--- src/rtl/ddr_keys_pkg.sv ---
// Shared scan-code constants, receiver state encoding and key-flag decode
// for the DDR keyboard input stage.
package ddr_keys_pkg;

   localparam logic [7:0] SC_EXT   = 8'hE0;
   localparam logic [7:0] SC_BRK   = 8'hF0;
   localparam logic [7:0] SC_C     = 8'h21;
   localparam logic [7:0] SC_LEFT  = 8'h6B;
   localparam logic [7:0] SC_DOWN  = 8'h72;
   localparam logic [7:0] SC_UP    = 8'h75;
   localparam logic [7:0] SC_RIGHT = 8'h74;

   typedef enum logic [1:0] {IDLE, DATA, PARITY, STOP} rx_state_e;

   typedef struct packed {
      logic chg_color;
      logic left;
      logic down;
      logic up;
      logic right;
   } key_flags_t;

   // One-hot game flags for a held key; unmapped keys give all zeros.
   function automatic key_flags_t decode_key(input logic ext, input logic [7:0] code);
      key_flags_t f;
      f = '0;
      if (!ext && code == SC_C) begin
         f.chg_color = 1'b1;
      end
      if (ext) begin
         case (code)
            SC_LEFT:  f.left  = 1'b1;
            SC_DOWN:  f.down  = 1'b1;
            SC_UP:    f.up    = 1'b1;
            SC_RIGHT: f.right = 1'b1;
            default:  f = '0;
         endcase
      end
      return f;
   endfunction

endpackage

--- src/rtl/ps2_rx_frame.sv ---
// PS/2 frame receiver: input synchronisers, ps2_clk glitch filter, 11-bit
// frame FSM with odd-parity/stop check and a mid-frame inactivity timeout.
module ps2_rx_frame
   import ddr_keys_pkg::*;
#(
   parameter int FILTER_LEN     = 8,
   parameter int TIMEOUT_CYCLES = 100000
) (
   input  logic       clk,
   input  logic       rst,
   input  logic       ps2_clk,
   input  logic       ps2_data,
   output logic       byte_valid,
   output logic [7:0] rx_byte,
   output logic       frame_err
);

   localparam int CNT_W = $clog2(TIMEOUT_CYCLES);
   localparam logic [CNT_W-1:0] TO_LAST = CNT_W'(TIMEOUT_CYCLES - 1);

   logic [1:0]            clk_sync_q;
   logic [1:0]            dat_sync_q;
   logic [FILTER_LEN-1:0] filt_sr_q;
   logic                  filt_q, filt_d;
   logic                  fall_q;
   rx_state_e             state_q, state_d;
   logic [2:0]            bit_cnt_q, bit_cnt_d;
   logic [7:0]            shift_q, shift_d;
   logic                  par_q, par_d;
   logic [CNT_W-1:0]      to_cnt_q, to_cnt_d;
   logic                  frame_err_q, frame_err_d;
   logic                  data_bit;

   assign data_bit  = dat_sync_q[1];
   assign rx_byte   = shift_q;
   assign frame_err = frame_err_q;

   always_comb begin
      filt_d = filt_q;
      if (&filt_sr_q) begin
         filt_d = 1'b1;
      end else if (~|filt_sr_q) begin
         filt_d = 1'b0;
      end
   end

   always_ff @(posedge clk) begin
      if (rst) begin
         clk_sync_q  <= 2'b11;
         dat_sync_q  <= 2'b11;
         filt_sr_q   <= '1;
         filt_q      <= 1'b1;
         fall_q      <= 1'b0;
         state_q     <= IDLE;
         bit_cnt_q   <= '0;
         shift_q     <= '0;
         par_q       <= 1'b0;
         to_cnt_q    <= '0;
         frame_err_q <= 1'b0;
      end else begin
         clk_sync_q  <= {clk_sync_q[0], ps2_clk};
         dat_sync_q  <= {dat_sync_q[0], ps2_data};
         filt_sr_q   <= {filt_sr_q[FILTER_LEN-2:0], clk_sync_q[1]};
         filt_q      <= filt_d;
         fall_q      <= filt_q & ~filt_d;
         state_q     <= state_d;
         bit_cnt_q   <= bit_cnt_d;
         shift_q     <= shift_d;
         par_q       <= par_d;
         to_cnt_q    <= to_cnt_d;
         frame_err_q <= frame_err_d;
      end
   end

   always_comb begin
      state_d     = state_q;
      bit_cnt_d   = bit_cnt_q;
      shift_d     = shift_q;
      par_d       = par_q;
      to_cnt_d    = '0;
      frame_err_d = 1'b0;
      byte_valid  = 1'b0;

      // A fall on the terminal count keeps the frame alive: fall wins.
      if (state_q != IDLE && !fall_q) begin
         if (to_cnt_q == TO_LAST) begin
            state_d     = IDLE;
            frame_err_d = 1'b1;
         end else begin
            to_cnt_d = to_cnt_q + CNT_W'(1);
         end
      end

      if (fall_q) begin
         case (state_q)
            IDLE: begin
               if (!data_bit) begin
                  state_d   = DATA;
                  bit_cnt_d = '0;
               end
            end
            DATA: begin
               shift_d   = {data_bit, shift_q[7:1]};
               bit_cnt_d = bit_cnt_q + 3'd1;
               if (bit_cnt_q == 3'd7) begin
                  state_d = PARITY;
               end
            end
            PARITY: begin
               par_d   = data_bit;
               state_d = STOP;
            end
            STOP: begin
               state_d = IDLE;
               if (data_bit && (^{shift_q, par_q})) begin
                  byte_valid = 1'b1;
               end else begin
                  frame_err_d = 1'b1;
               end
            end
            default: state_d = IDLE;
         endcase
      end
   end

endmodule

--- src/rtl/ps2_key_decoder.sv ---
// DDR keyboard front end: turns validated PS/2 bytes into a one-shot key
// strobe and held-key flags, tracking E0/F0 prefixes and suppressing repeats.
module ps2_key_decoder
   import ddr_keys_pkg::*;
#(
   parameter int FILTER_LEN     = 8,
   parameter int TIMEOUT_CYCLES = 100000
) (
   input  logic       clk,
   input  logic       rst,
   input  logic       ps2_clk,
   input  logic       ps2_data,
   output logic       keyPressed,
   output logic       btnCHGCOLOR,
   output logic       btnLEFT,
   output logic       btnDOWN,
   output logic       btnUP,
   output logic       btnRIGHT,
   output logic [7:0] scan_code,
   output logic       frame_err
);

   logic       byte_valid;
   logic [7:0] rx_byte;
   logic       rx_err;

   logic       ext_q, ext_d;
   logic       brk_q, brk_d;
   logic       held_ext_q, held_ext_d;
   logic [7:0] held_code_q, held_code_d;
   logic       kp_q, kp_d;
   key_flags_t flags_q, flags_d;
   logic [7:0] scan_q, scan_d;
   logic       held_match;

   ps2_rx_frame #(
      .FILTER_LEN     (FILTER_LEN),
      .TIMEOUT_CYCLES (TIMEOUT_CYCLES)
   ) u_rx (
      .clk        (clk),
      .rst        (rst),
      .ps2_clk    (ps2_clk),
      .ps2_data   (ps2_data),
      .byte_valid (byte_valid),
      .rx_byte    (rx_byte),
      .frame_err  (rx_err)
   );

   assign held_match = ({ext_q, rx_byte} == {held_ext_q, held_code_q});

   always_comb begin
      ext_d       = ext_q;
      brk_d       = brk_q;
      held_ext_d  = held_ext_q;
      held_code_d = held_code_q;
      kp_d        = 1'b0;
      flags_d     = flags_q;
      scan_d      = scan_q;

      if (rx_err) begin
         ext_d = 1'b0;
         brk_d = 1'b0;
      end

      if (byte_valid) begin
         if (rx_byte == SC_EXT) begin
            ext_d = 1'b1;
         end else if (rx_byte == SC_BRK) begin
            brk_d = 1'b1;
         end else begin
            ext_d = 1'b0;
            brk_d = 1'b0;
            if (!brk_q) begin
               // A make matching the held key is typematic repeat.
               if (!held_match) begin
                  kp_d        = 1'b1;
                  held_ext_d  = ext_q;
                  held_code_d = rx_byte;
                  scan_d      = rx_byte;
                  flags_d     = decode_key(ext_q, rx_byte);
               end
            end else if (held_match) begin
               held_ext_d  = 1'b0;
               held_code_d = 8'h00;
               flags_d     = '0;
            end
         end
      end
   end

   always_ff @(posedge clk) begin
      if (rst) begin
         ext_q       <= 1'b0;
         brk_q       <= 1'b0;
         held_ext_q  <= 1'b0;
         held_code_q <= 8'h00;
         kp_q        <= 1'b0;
         flags_q     <= '0;
         scan_q      <= 8'h00;
      end else begin
         ext_q       <= ext_d;
         brk_q       <= brk_d;
         held_ext_q  <= held_ext_d;
         held_code_q <= held_code_d;
         kp_q        <= kp_d;
         flags_q     <= flags_d;
         scan_q      <= scan_d;
      end
   end

   assign keyPressed  = kp_q;
   assign btnCHGCOLOR = flags_q.chg_color;
   assign btnLEFT     = flags_q.left;
   assign btnDOWN     = flags_q.down;
   assign btnUP       = flags_q.up;
   assign btnRIGHT    = flags_q.right;
   assign scan_code   = scan_q;
   assign frame_err   = rx_err;

endmodule

--- config.mk ---
export PLATFORM = ihp-sg13g2
export DESIGN_NAME = ps2_key_decoder
export DESIGN_NICKNAME = d
export VERILOG_FILES = /design/src/rtl/ddr_keys_pkg.sv /design/src/rtl/ps2_rx_frame.sv /design/src/rtl/ps2_key_decoder.sv
export SDC_FILE = /design/constraint.sdc
export NUM_CORES = 1
export LEC_CHECK = 0
export ABC_AREA = 1
export BUFFER_PORTS_ARGS = -buffer_cell sg13g2_buf_4
export CORE_UTILIZATION = 59
export CTS_BUF_LIST = sg13g2_buf_16
export DETAILED_ROUTE_END_ITERATION = 6
export GPL_TIMING_DRIVEN = 0
export PLACE_DENSITY = 0.81
export SLEW_MARGIN = 15
export SYNTH_ARGS = -nofsm -noshare
export SYNTH_HDL_FRONTEND = slang
export SYNTH_SLANG_ARGS = --single-unit
export TNS_END_PERCENT = 30
--- constraint.sdc ---
create_clock -name clk -period 2.1 [get_ports clk]
set_clock_uncertainty 0.05 [all_clocks]
set_input_delay 0.105 -clock clk [delete_from_list [all_inputs] [get_ports clk]]
set_output_delay 0.105 -clock clk [all_outputs]
set_load 0.005 [all_outputs]
==> results.py, run 1 <==
metrics = {
    "route": {
        "routedWlPerCell_um": 20.9,
        "drt.antenna.violating_nets": 0,
        "route.detailed.drc": 0,
        "finalWirelength_um": 10200,
        "metal4_wirelength_um": 669,
        "drt-initial-drc-count": 210,
        "metal3RoutedLength_um": 3970,
        "drt-vias-per-instance": 5.54,
        "drt-pass1-iter-count": 4,
        "routedLengthmetal2_um": 5580,
        "num_vias": 2713,
    },
    "placed_design": {
        "half_perimeter_wire_length_after_placement_um": 7380,
        "globalplace.congestion": 0.452,
        "portBuffers": 18,
        "dpl-instance-area_um2": 6810,
    },
    "global_routing": {
        "number_of_global_route_vias_before_repair": 2705,
        "maximum_number_of_pins_on_one_net_before_global_route_repair": 17,
        "grt_antenna_before_repair": 0,
        "grtUsageTotal_pct": 8.20,
        "global_route.overflow_total": 0,
        "wire_length_of_the_first_global_routing_pass_um": 16800,
    },
    "floorplan": {
        "design.die.area_um2": 18400,
        "effective_utilization_at_floorplan_pct": 60.6,
        "core_region_area_um2": 9860,
        "dieWidth_um": 136,
        "pin_count": 19,
        "chipHeight_um": 136,
        "tap_cells": 0,
        "row_count": 26,
    },
    "cells_and_area": {
        "post_route_cell_area_um2": 7670,
        "num_antenna_cells": 0,
        "fillers": 407,
        "area_growth_syn_to_layout_pct": 28.4,
        "finalNetCount": 487,
        "postLayoutCoreUtil_pct": 77.8,
        "post_route_cells_drive_above_1_share_pct": 8.98,
    },
    "synthesis": {
        "synth-seq-cells": 71,
        "synth_sequential_area_ratio_pct": 58.2,
        "synth.yosys.warnings": 1,
        "synthDistinctLibCells": 24,
        "synthesis.instances": 364,
        "synth_area_per_cell_um2": 16.4,
        "post_synth_instance_area_um2": 5970,
    },
    "critical_path": {
        "end_kind": "flip-flop",
        "required_ps": 2130,
        "largest_fanout_of_any_net_on_the_critical_path": 8,
        "setup.worst_path.class": "flip-flop to flip-flop",
        "worstSetupStartpoint": "u_rx.rx_byte[1]",
        "arrival_ps": 1930,
        "worstReg2RegStart": "u_rx.rx_byte[1]",
        "timing.critical_path.from_type": "flip-flop",
    },
    "pwr": {
        "power_density_nw_per_um2": 455,
        "p_leak_uw": 0.189,
        "max-vdd-ir-drop_mv": 3.26,
    },
    "clock_tree": {
        "post_cts.repair.setup_buffers": 0,
        "cts_resized": 0,
        "cts_tree": "built",
        "clock_sink_count": 71,
        "clock-root-buffer": "sg13g2_buf_16",
        "path_clk_slew_ps": 20,
        "cts_hold_buf": 2,
        "insertion_delay_ps": 210,
        "buffers_from_clock_root_to_sink_at_most": 2,
        "htree_num_levels": 4,
        "tritoncts.num_buffers": 17,
    },
    "outcome": {
        "run_status": "finished with violations",
        "violated_checks": "max-fanout violations",
    },
    "timing": {
        "worst_pin_slew_ps": 323,
        "final_hold_viol_count": 0,
        "period_utilization_post_route_pct": 90.6,
        "timing.final.setup_violations": 0,
        "finalWorstPathRequiredPeriod_ps": 1900,
        "fanout_violations": 1,
        "unrepaired_setup_endpoints_after_global_routing": "false",
        "finalMaxSlewViolations": 0,
        "maxSlewHeadroom_pct": 87.1,
        "timing.fmax_mhz": 526,
        "tns_setup_ps": 0,
    },
    "job": {
        "cap_violations": 0,
    },
    "hold_path": {
        "timing.hold.worst.class": "input pin to flip-flop",
        "beginning_of_the_worst_hold_path": "ps2_clk",
    },
}
==> worst max-delay path, stage by stage (launching register included) <==
cell             delay, ps
sg13g2_dfrbpq_1        260
sg13g2_xnor2_1         140
sg13g2_xnor2_1         140
sg13g2_xnor2_1         140
sg13g2_xnor2_1         120
sg13g2_nand2_1         100
sg13g2_nor2b_2         130
sg13g2_nand3_1          90
sg13g2_buf_2           110
sg13g2_buf_1           140
sg13g2_inv_1           160
sg13g2_nand2_1         110
sg13g2_a21oi_1          90
==> registers in the layout (all words and copies together), names as in the netlist, 2 cells and up <==
register	flops
u_rx.dat_sync_q	2
u_rx.to_cnt_q	17
scan_code	8
u_rx.filt_sr_q	8
u_rx.clk_sync_q	2
u_rx.rx_byte	8
u_rx.state_q	2
u_rx.bit_cnt_q	3
held_code_q	8
==> power by group <==
| part | switching (µW) | internal, µW |
|---|---|---|
| logic | 30.8 | 9.99 |
| clock network | 459 | 1180 |
| registers | 0.879 | 1810 |
| total | 491 | 2990 |
==> worst paths after layout <==
kind                        end  cells after the start  slack [ps]
min          u_rx.clk_sync_q[0]                      2          20
max              held_code_q[6]                     12         200
max reg2reg      held_code_q[6]                     12         200
min reg2reg  u_rx.dat_sync_q[1]                      1         210
==> stage by stage <==
step | hold WS (ps) | setup slack (ps) | power (µW) | cells
4_1_cts | 16.9 | 213 | 3500 | 490
2_1_floorplan | 119 | 620 | 1840 | 434
3_5_place_dp | 205 | 289 | 1860 | 462
3_3_place_gp | 204 | 403 | 1850 | 452
6_report | 20.7 | 198 | 3490 | 490
5_1_grt | 14.0 | 67.2 | 3570 | 490
==> synthesized netlist by cell type <==
library cell      n  area, µm²
sg13g2_nor2_1    50        363
sg13g2_nor4_1     6       65.3
sg13g2_buf_1     10       72.6
sg13g2_a221oi_1   1       14.5
sg13g2_xnor2_1   11        160
sg13g2_nor2b_1    1       9.07
sg13g2_nor3_1    27        245
sg13g2_inv_8      1       18.1
sg13g2_inv_1     47        256
sg13g2_nor2b_2    2       25.4
sg13g2_xor2_1     6       87.1
sg13g2_nand3_1   11       99.8
sg13g2_tiehi      1       7.26
sg13g2_nor3_2     3       49.0
sg13g2_nand2_1   32        232
sg13g2_nand4_1    9       98.0
sg13g2_a21oi_1   26        236
sg13g2_buf_2      2       18.1
sg13g2_nand2_2    1       10.9
sg13g2_dfrbpq_1  71       3480
sg13g2_nand2b_1  11       99.8
sg13g2_o21ai_1   26        236
sg13g2_and2_1     3       27.2
sg13g2_a22oi_1    6       65.1
==> per-layer routing <==
metal	GRT usage (%)	up-vias	part of all wire, %
Metal1	-	1425	-
Metal2	22.1	1172	54
Metal3	11.5	110	39
Metal4	0.486	6	6.5
Metal5	0	-	0.21
==> cells in the final DEF, fill, tap and decap left out <==
| master | instances |
|---|---|
| sg13g2_a21oi_1 | 26 |
| sg13g2_a221oi_1 | 1 |
| sg13g2_a22oi_1 | 6 |
| sg13g2_and2_1 | 3 |
| sg13g2_buf_1 | 20 |
| sg13g2_buf_16 | 17 |
| sg13g2_buf_2 | 2 |
| sg13g2_buf_4 | 18 |
| sg13g2_dfrbpq_1 | 71 |
| sg13g2_dlygate4sd3_1 | 2 |
| sg13g2_inv_1 | 56 |
| sg13g2_inv_8 | 1 |
| sg13g2_nand2_1 | 32 |
| sg13g2_nand2_2 | 1 |
| sg13g2_nand2b_1 | 11 |
| sg13g2_nand3_1 | 11 |
| sg13g2_nand4_1 | 9 |
| sg13g2_nor2_1 | 50 |
| sg13g2_nor2b_1 | 1 |
| sg13g2_nor2b_2 | 2 |
| sg13g2_nor3_1 | 27 |
| sg13g2_nor3_2 | 3 |
| sg13g2_nor4_1 | 6 |
| sg13g2_o21ai_1 | 26 |
| sg13g2_tiehi | 71 |
| sg13g2_xnor2_1 | 11 |
| sg13g2_xor2_1 | 6 |
==> cell families after synthesis <==
logic type                after synthesis  synth area share [%]
other                                   1                 0.122
xor gates and xnor gates               17                  4.13
buffers and inverters                  60                  6.11
DFF                                    71                  58.2
AOI/OAI and AO/OA                      59                  9.23
and+or+nand+nor                       156                  22.2
==> layout make-up <==
type                       count  area, µm²  area share, %
clock inverter                 9       49.0          0.639
buffer                        12       90.7           1.18
multi-input combinational    232       2120           27.7
tie                           71        515           6.72
inverter                      48        274           3.57
timing repair buffer          30        367           4.78
sequential                    71       3480           45.4
clock buffer                  17        771           10.1
No activity file was read; power rests on OpenSTA's default activity.
==> run 2, diff against run 1 <==
Settings changed: ABC_AREA 1 to default, CORE_UTILIZATION 59 to 60.
==> run 2 against run 1 <==
Against the previous run: the flow still finishes with violations (max-fanout violations); final cell count rose by 3.1%; cell area rose by 6.0%; total power rose by 1.1%; highest routed layer unchanged.
==> results.py, run 2 <==
metrics = {
    "cells_and_area": {
        "postLayoutCoreUtil_pct": 77.2,
        "finalNetCount": 502,
        "largest_register_by_flop_count": "u_rx.to_cnt_q",
        "area_growth_syn_to_layout_pct": 26.3,
        "num_antenna_cells": 0,
        "instances_no_fill": 505,
        "post_route_cells_drive_above_1_share_pct": 8.32,
        "max_reg_flops": 17,
        "final_cell_mix": "sg13g2_dfrbpq_1 (71), sg13g2_tiehi (71), sg13g2_nand2_1 (35)",
    },
    "global_routing": {
        "maximum_number_of_pins_on_one_net_before_global_route_repair": 17,
        "grtUsageTotal_pct": 8.38,
        "number_of_global_route_vias_before_repair": 2949,
        "grt_antenna_before_repair": 0,
        "global_route.overflow_total": 0,
        "wire_length_of_the_first_global_routing_pass_um": 18000,
    },
    "outcome": {
        "run_status": "finished with violations",
        "violated_checks": "max-fanout violations",
    },
    "route": {
        "route.detailed.drc": 0,
        "finalWirelength_um": 10900,
        "num_vias": 2852,
        "drt-vias-per-instance": 5.65,
        "routedWlPerCell_um": 21.6,
        "drt-pass1-iter-count": 4,
        "drt-initial-drc-count": 234,
        "drt.antenna.violating_nets": 0,
    },
    "critical_path": {
        "end_kind": "flip-flop",
        "required_ps": 2130,
        "setup.worst_path.class": "flip-flop to flip-flop",
        "largest_fanout_of_any_net_on_the_critical_path": 8,
        "timing.critical_path.from_type": "flip-flop",
        "arrival_ps": 1910,
    },
    "timing": {
        "unrepaired_setup_endpoints_after_global_routing": "false",
        "hold-worst-slack_ps": 24.2,
        "final_hold_viol_count": 0,
        "finalWorstPathRequiredPeriod_ps": 1880,
        "tns_setup_ps": 0,
        "worst_pin_slew_ps": 310,
        "timing.fmax_mhz": 532,
        "finalMaxSlewViolations": 0,
        "maxSlewHeadroom_pct": 87.6,
        "timing.final.setup_violations": 0,
        "fanout_violations": 1,
        "period_utilization_post_route_pct": 89.5,
    },
    "floorplan": {
        "core_region_area_um2": 10500,
        "design.die.area_um2": 19200,
        "effective_utilization_at_floorplan_pct": 61.1,
        "dieWidth_um": 139,
        "tap_cells": 0,
        "chipHeight_um": 139,
        "pin_count": 19,
        "row_count": 27,
    },
    "placed_design": {
        "half_perimeter_wire_length_after_placement_um": 8230,
        "post-place-cells": 479,
        "portBuffers": 17,
        "globalplace.congestion": 0.465,
    },
    "pwr": {
        "p_leak_uw": 0.206,
        "power_density_nw_per_um2": 434,
        "total_power_uw": 3520,
        "max-vdd-ir-drop_mv": 5.68,
    },
    "clock_tree": {
        "post_cts.repair.setup_buffers": 0,
        "clock_sink_count": 71,
        "cts_resized": 0,
        "buffers_from_clock_root_to_sink_at_most": 2,
        "cts_tree": "built",
        "htree_num_levels": 4,
        "clock-root-buffer": "sg13g2_buf_16",
        "cts_hold_buf": 0,
        "path_clk_slew_ps": 20,
        "insertion_delay_ps": 210,
        "tritoncts.num_buffers": 17,
    },
    "job": {
        "cap_violations": 0,
    },
    "synthesis": {
        "synth.cells.most_frequent": "sg13g2_dfrbpq_1 (71), sg13g2_nand2_1 (35), sg13g2_nor2_1 (31)",
        "postSynth.topFlopCell": "sg13g2_dfrbpq_1",
        "synth_sequential_area_ratio_pct": 54.0,
        "post_synth_instance_area_um2": 6440,
        "synth_area_per_cell_um2": 17.1,
        "synthDistinctLibCells": 29,
        "ys_top_cells_by_area": "sg13g2_dfrbpq_1 (54%), sg13g2_xnor2_1 (5.4%), sg13g2_nand2_1 (3.9%)",
        "synth.yosys.warnings": 1,
        "synthesis.instances": 376,
        "synth-seq-cells": 71,
        "synth_top_cell_by_area": "sg13g2_dfrbpq_1",
        "synth_top_area_share_pct": 54.0,
        "post-synth-top-count-cell": "sg13g2_dfrbpq_1",
    },
    "hold_path": {
        "timing.hold.worst.class": "input pin to flip-flop",
    },
}
run 2: cell types whose count changed after synthesis, moves of 5 or more:
| cell | previous run | this run |
|---|---|---|
| sg13g2_nand4_1 | 9 | 14 |
| sg13g2_nor2_1 | 50 | 31 |
| sg13g2_xnor2_1 | 11 | 24 |
| sg13g2_and2_1 | 3 | 8 |
| sg13g2_or2_1 | 0 | 14 |
| sg13g2_mux2_1 | 0 | 7 |
| sg13g2_inv_1 | 47 | 18 |
| sg13g2_nor2b_1 | 1 | 14 |
| sg13g2_nor3_1 | 27 | 14 |
| sg13g2_nand3_1 | 11 | 18 |
| sg13g2_nand2b_1 | 11 | 4 |
run 2: per-stage QoR:
step                      setup slack, ps  area [µm²]
after floorplan                       774        6940
after CTS                             235        8130
final                                 220        8130
after global placement                587        7190
after global routing                 68.7        8130
after detailed placement              242        7310
run 2: logic make-up after synthesis:
kind of cell | Yosys count | share of synthesized area, %
simple gates | 167 | 23.0
buf+inv | 35 | 4.26
flops | 71 | 54.0
other cells | 1 | 0.113
mux | 7 | 1.97
xor+xnor | 34 | 7.67
compound gates | 61 | 8.91
run 2: critical path, cell delays in order (launching register included):
cell and delay (ps):
sg13g2_dfrbpq_1 180, sg13g2_buf_1 150, sg13g2_nand2_1 140, sg13g2_nor3_2 140, sg13g2_buf_1 190, sg13g2_and3_1 160
sg13g2_mux2_1 100, sg13g2_buf_2 130, sg13g2_buf_8 100, sg13g2_buf_1 160, sg13g2_nand4_1 190, sg13g2_o21ai_1 70
run 2: area by class of cell:
type / instances / area, µm²
Fill cell: 434 / 2410
Clock inverter: 9 / 49.0
Sequential cell: 71 / 3480
Multi-Input combinational cell: 269 / 2680
Buffer: 17 / 176
Clock buffer: 17 / 771
Tie cell: 71 / 515
Inverter: 18 / 98.0
Timing Repair Buffer: 33 / 363
run 2: routing by layer:
metal | GRT usage [%] | routed length (µm) | up-vias
Metal4 | 0.0729 | 614 | 3
Metal3 | 12.2 | 4600 | 116
Metal1 | - | - | 1514
Metal5 | 0 | 29 | -
Metal2 | 22.5 | 5670 | 1219
run 2: path summary, 6_finish.rpt:
kind | from | to | slack [ps] | cells after the start
worst min-delay path | ps2_clk | u_rx.clk_sync_q[0] | 20 | 2
worst min register to register | u_rx.dat_sync_q[0] | u_rx.dat_sync_q[1] | 230 | 1
worst max-delay path | u_rx.fall_q | held_code_q[0] | 220 | 11
worst max register to register | u_rx.fall_q | held_code_q[0] | 220 | 11
run 2: where the power goes:
| part | switching (µW) | internal [µW] | total, µW |
|---|---|---|---|
| registers | 3.62 | 1810 | 1820 |
| clock network | 457 | 1180 | 1630 |
| logic | 54.4 | 19.4 | 73.8 |
| total | 515 | 3010 | 3520 |
==> run 3, diff against run 2 <==
Settings changed: MAX_ROUTING_LAYER from default to Metal4.
==> run 3 against run 2 <==
Against the previous run: critical path depth unchanged; worst hold slack lost 2.8 ps; highest routed layer is now Metal4; die area stayed put; the run still ends with max-fanout violations unresolved; largest power group unchanged; sequential power is essentially flat; non-clock buffer count unchanged; final cell count is the same; routed wire length grew 0.46%; register-to-register slack hardly changed.
==> results.py, run 3 (synthesized netlist as in run 2, its figures left out) <==
metrics = {
    "floorplan": {
        "row_count": 27,
        "core_region_area_um2": 10500,
        "design.die.area_um2": 19200,
        "dieWidth_um": 139,
        "pin_count": 19,
        "chipHeight_um": 139,
        "effective_utilization_at_floorplan_pct": 61.1,
        "tap_cells": 0,
    },
    "route": {
        "num_vias": 2891,
        "drt-vias-per-instance": 5.72,
        "route.detailed.drc": 0,
        "finalWirelength_um": 11000,
        "drt-pass1-iter-count": 5,
        "drt.antenna.violating_nets": 0,
        "routedWlPerCell_um": 21.7,
        "drt-initial-drc-count": 227,
    },
    "job": {
        "cap_violations": 0,
    },
    "cells_and_area": {
        "num_antenna_cells": 0,
        "largest_register_by_flop_count": "u_rx.to_cnt_q",
        "area_growth_syn_to_layout_pct": 26.3,
        "post_route_cell_area_um2": 8130,
        "finalNetCount": 502,
        "max_reg_flops": 17,
        "final_cell_mix": "sg13g2_dfrbpq_1 (71), sg13g2_tiehi (71), sg13g2_nand2_1 (35)",
        "post_route_cells_drive_above_1_share_pct": 8.32,
    },
    "timing": {
        "timing.final.setup_violations": 0,
        "maxSlewHeadroom_pct": 87.7,
        "finalWorstPathRequiredPeriod_ps": 1880,
        "unrepaired_setup_endpoints_after_global_routing": "false",
        "worst_pin_slew_ps": 308,
        "timing.fmax_mhz": 532,
        "period_utilization_post_route_pct": 89.6,
        "tns_setup_ps": 0,
        "finalMaxSlewViolations": 0,
        "fanout_violations": 1,
        "final_hold_viol_count": 0,
    },
    "placed_design": {
        "half_perimeter_wire_length_after_placement_um": 8230,
        "dpl-instance-area_um2": 7310,
        "globalplace.congestion": 0.571,
        "portBuffers": 17,
    },
    "pwr": {
        "power_density_nw_per_um2": 434,
        "p_leak_uw": 0.206,
        "internal_uw": 3010,
        "reported_net_switching_power_uw": 517,
        "power.switching_fraction_pct": 14.7,
        "power.combinational.fraction_pct": 2.1,
        "power.clock.fraction_pct": 46.4,
        "max-vdd-ir-drop_mv": 5.72,
        "power.sequential.fraction_pct": 51.5,
    },
    "outcome": {
        "violated_checks": "max-fanout violations",
        "run_status": "finished with violations",
    },
    "critical_path": {
        "largest_fanout_of_any_net_on_the_critical_path": 8,
        "cpLargestDelayFamily": "buffers and inverters",
        "timing.critical_path.from_type": "flip-flop",
        "cp_common_cell": "sg13g2_xnor2_1",
        "rrSetupSlack_ps": 220,
        "worstPathCellList": "buf_8 -> buf_1 -> xnor2_1 -> xnor2_1 -> xnor2_1 -> mux2_1 -> buf_2 -> buf_8 -> buf_1 -> nand4_1 -> o21ai_1",
        "maximum_single_stage_delay_on_the_critical_path_ps": 190,
        "critical_path_buf_inv_count": 5,
        "setup.worst_path.class": "flip-flop to flip-flop",
        "required_ps": 2130,
        "arrival_ps": 1910,
        "crit_slowest_cell": "sg13g2_buf_1",
        "end_kind": "flip-flop",
    },
    "clock_tree": {
        "insertion_delay_ps": 210,
        "clock-root-buffer": "sg13g2_buf_16",
        "htree_num_levels": 4,
        "post_cts.repair.setup_buffers": 0,
        "buffers_from_clock_root_to_sink_at_most": 2,
        "path_clk_slew_ps": 20,
        "cts_resized": 0,
        "cts_hold_buf": 0,
        "tritoncts.num_buffers": 17,
        "cts_tree": "built",
        "clock_sink_count": 71,
    },
    "global_routing": {
        "grtUsageTotal_pct": 11.7,
        "grt_antenna_before_repair": 0,
        "global_route.overflow_total": 0,
        "number_of_global_route_vias_before_repair": 2965,
        "wire_length_of_the_first_global_routing_pass_um": 18100,
        "maximum_number_of_pins_on_one_net_before_global_route_repair": 17,
    },
    "hold_path": {
        "timing.hold.worst.class": "input pin to flip-flop",
    },
}
## run 3: cell counts in the layout (fill, tap and decap cells not counted)
No cell type changed its count.
## run 3: power groups by stage
| stage | logic [µW] | registers, µW | clock network [µW] |
|---|---|---|---|
| after floorplan | 51.4 | 1830 | 0 |
| after global placement | 64.3 | 1830 | 0 |
| after detailed placement | 70.4 | 1830 | 0 |
| after CTS | 70.9 | 1820 | 1660 |
| after global routing | 83.6 | 1820 | 1720 |
| final | 74.1 | 1820 | 1640 |
## run 3: final timing paths
| check | start | to | cells after the start |
|---|---|---|---|
| worst min register to register | u_rx.dat_sync_q[0] | u_rx.dat_sync_q[1] | 1 |
| worst min-delay path | ps2_clk | u_rx.clk_sync_q[0] | 2 |
| worst max-delay path | u_rx.rx_byte[6] | held_code_q[0] | 11 |
| worst max register to register | u_rx.rx_byte[6] | held_code_q[0] | 11 |
## run 3: area by class of cell
class | count | area [µm²]
flip-flops and latches | 71 | 3480
multi-input cells | 269 | 2680
fillers | 434 | 2410
clock buffers | 17 | 771
tie cells | 71 | 515
repair buffers | 33 | 363
plain buffers | 17 | 176
inverters | 18 | 98.0
clock inverters | 9 | 49.0
## run 3: routing by layer
layer / GRT usage, % / share of wire, % / wire (µm)
Metal2: 22.6 / 52 / 5680
Metal3: 12.2 / 43 / 4670
Metal4: 0.0729 / 5.5 / 605
Metal5: - / 0 / 0
## run 3: through the flow
stage	utilization [%]	cells	total power (µW)	setup slack [ps]	hold slack [ps]
4_1_cts	77.2	505	3550	235	8.80
5_1_grt	77.2	505	3620	68.7	4.95
3_3_place_gp	68.3	463	1890	587	217
3_5_place_dp	69.4	479	1900	242	223
6_report	77.2	505	3530	219	21.5
2_1_floorplan	-	446	1880	774	160
## run 3: worst register-to-register path, stage delays in order (launching register included)
cell             delay, ps
sg13g2_dfrbpq_1        180
sg13g2_buf_8            80
sg13g2_buf_1           190
sg13g2_xnor2_1         150
sg13g2_xnor2_1         130
sg13g2_xnor2_1         190
sg13g2_mux2_1          150
sg13g2_buf_2           130
sg13g2_buf_8           100
sg13g2_buf_1           160
sg13g2_nand4_1         190
sg13g2_o21ai_1          70
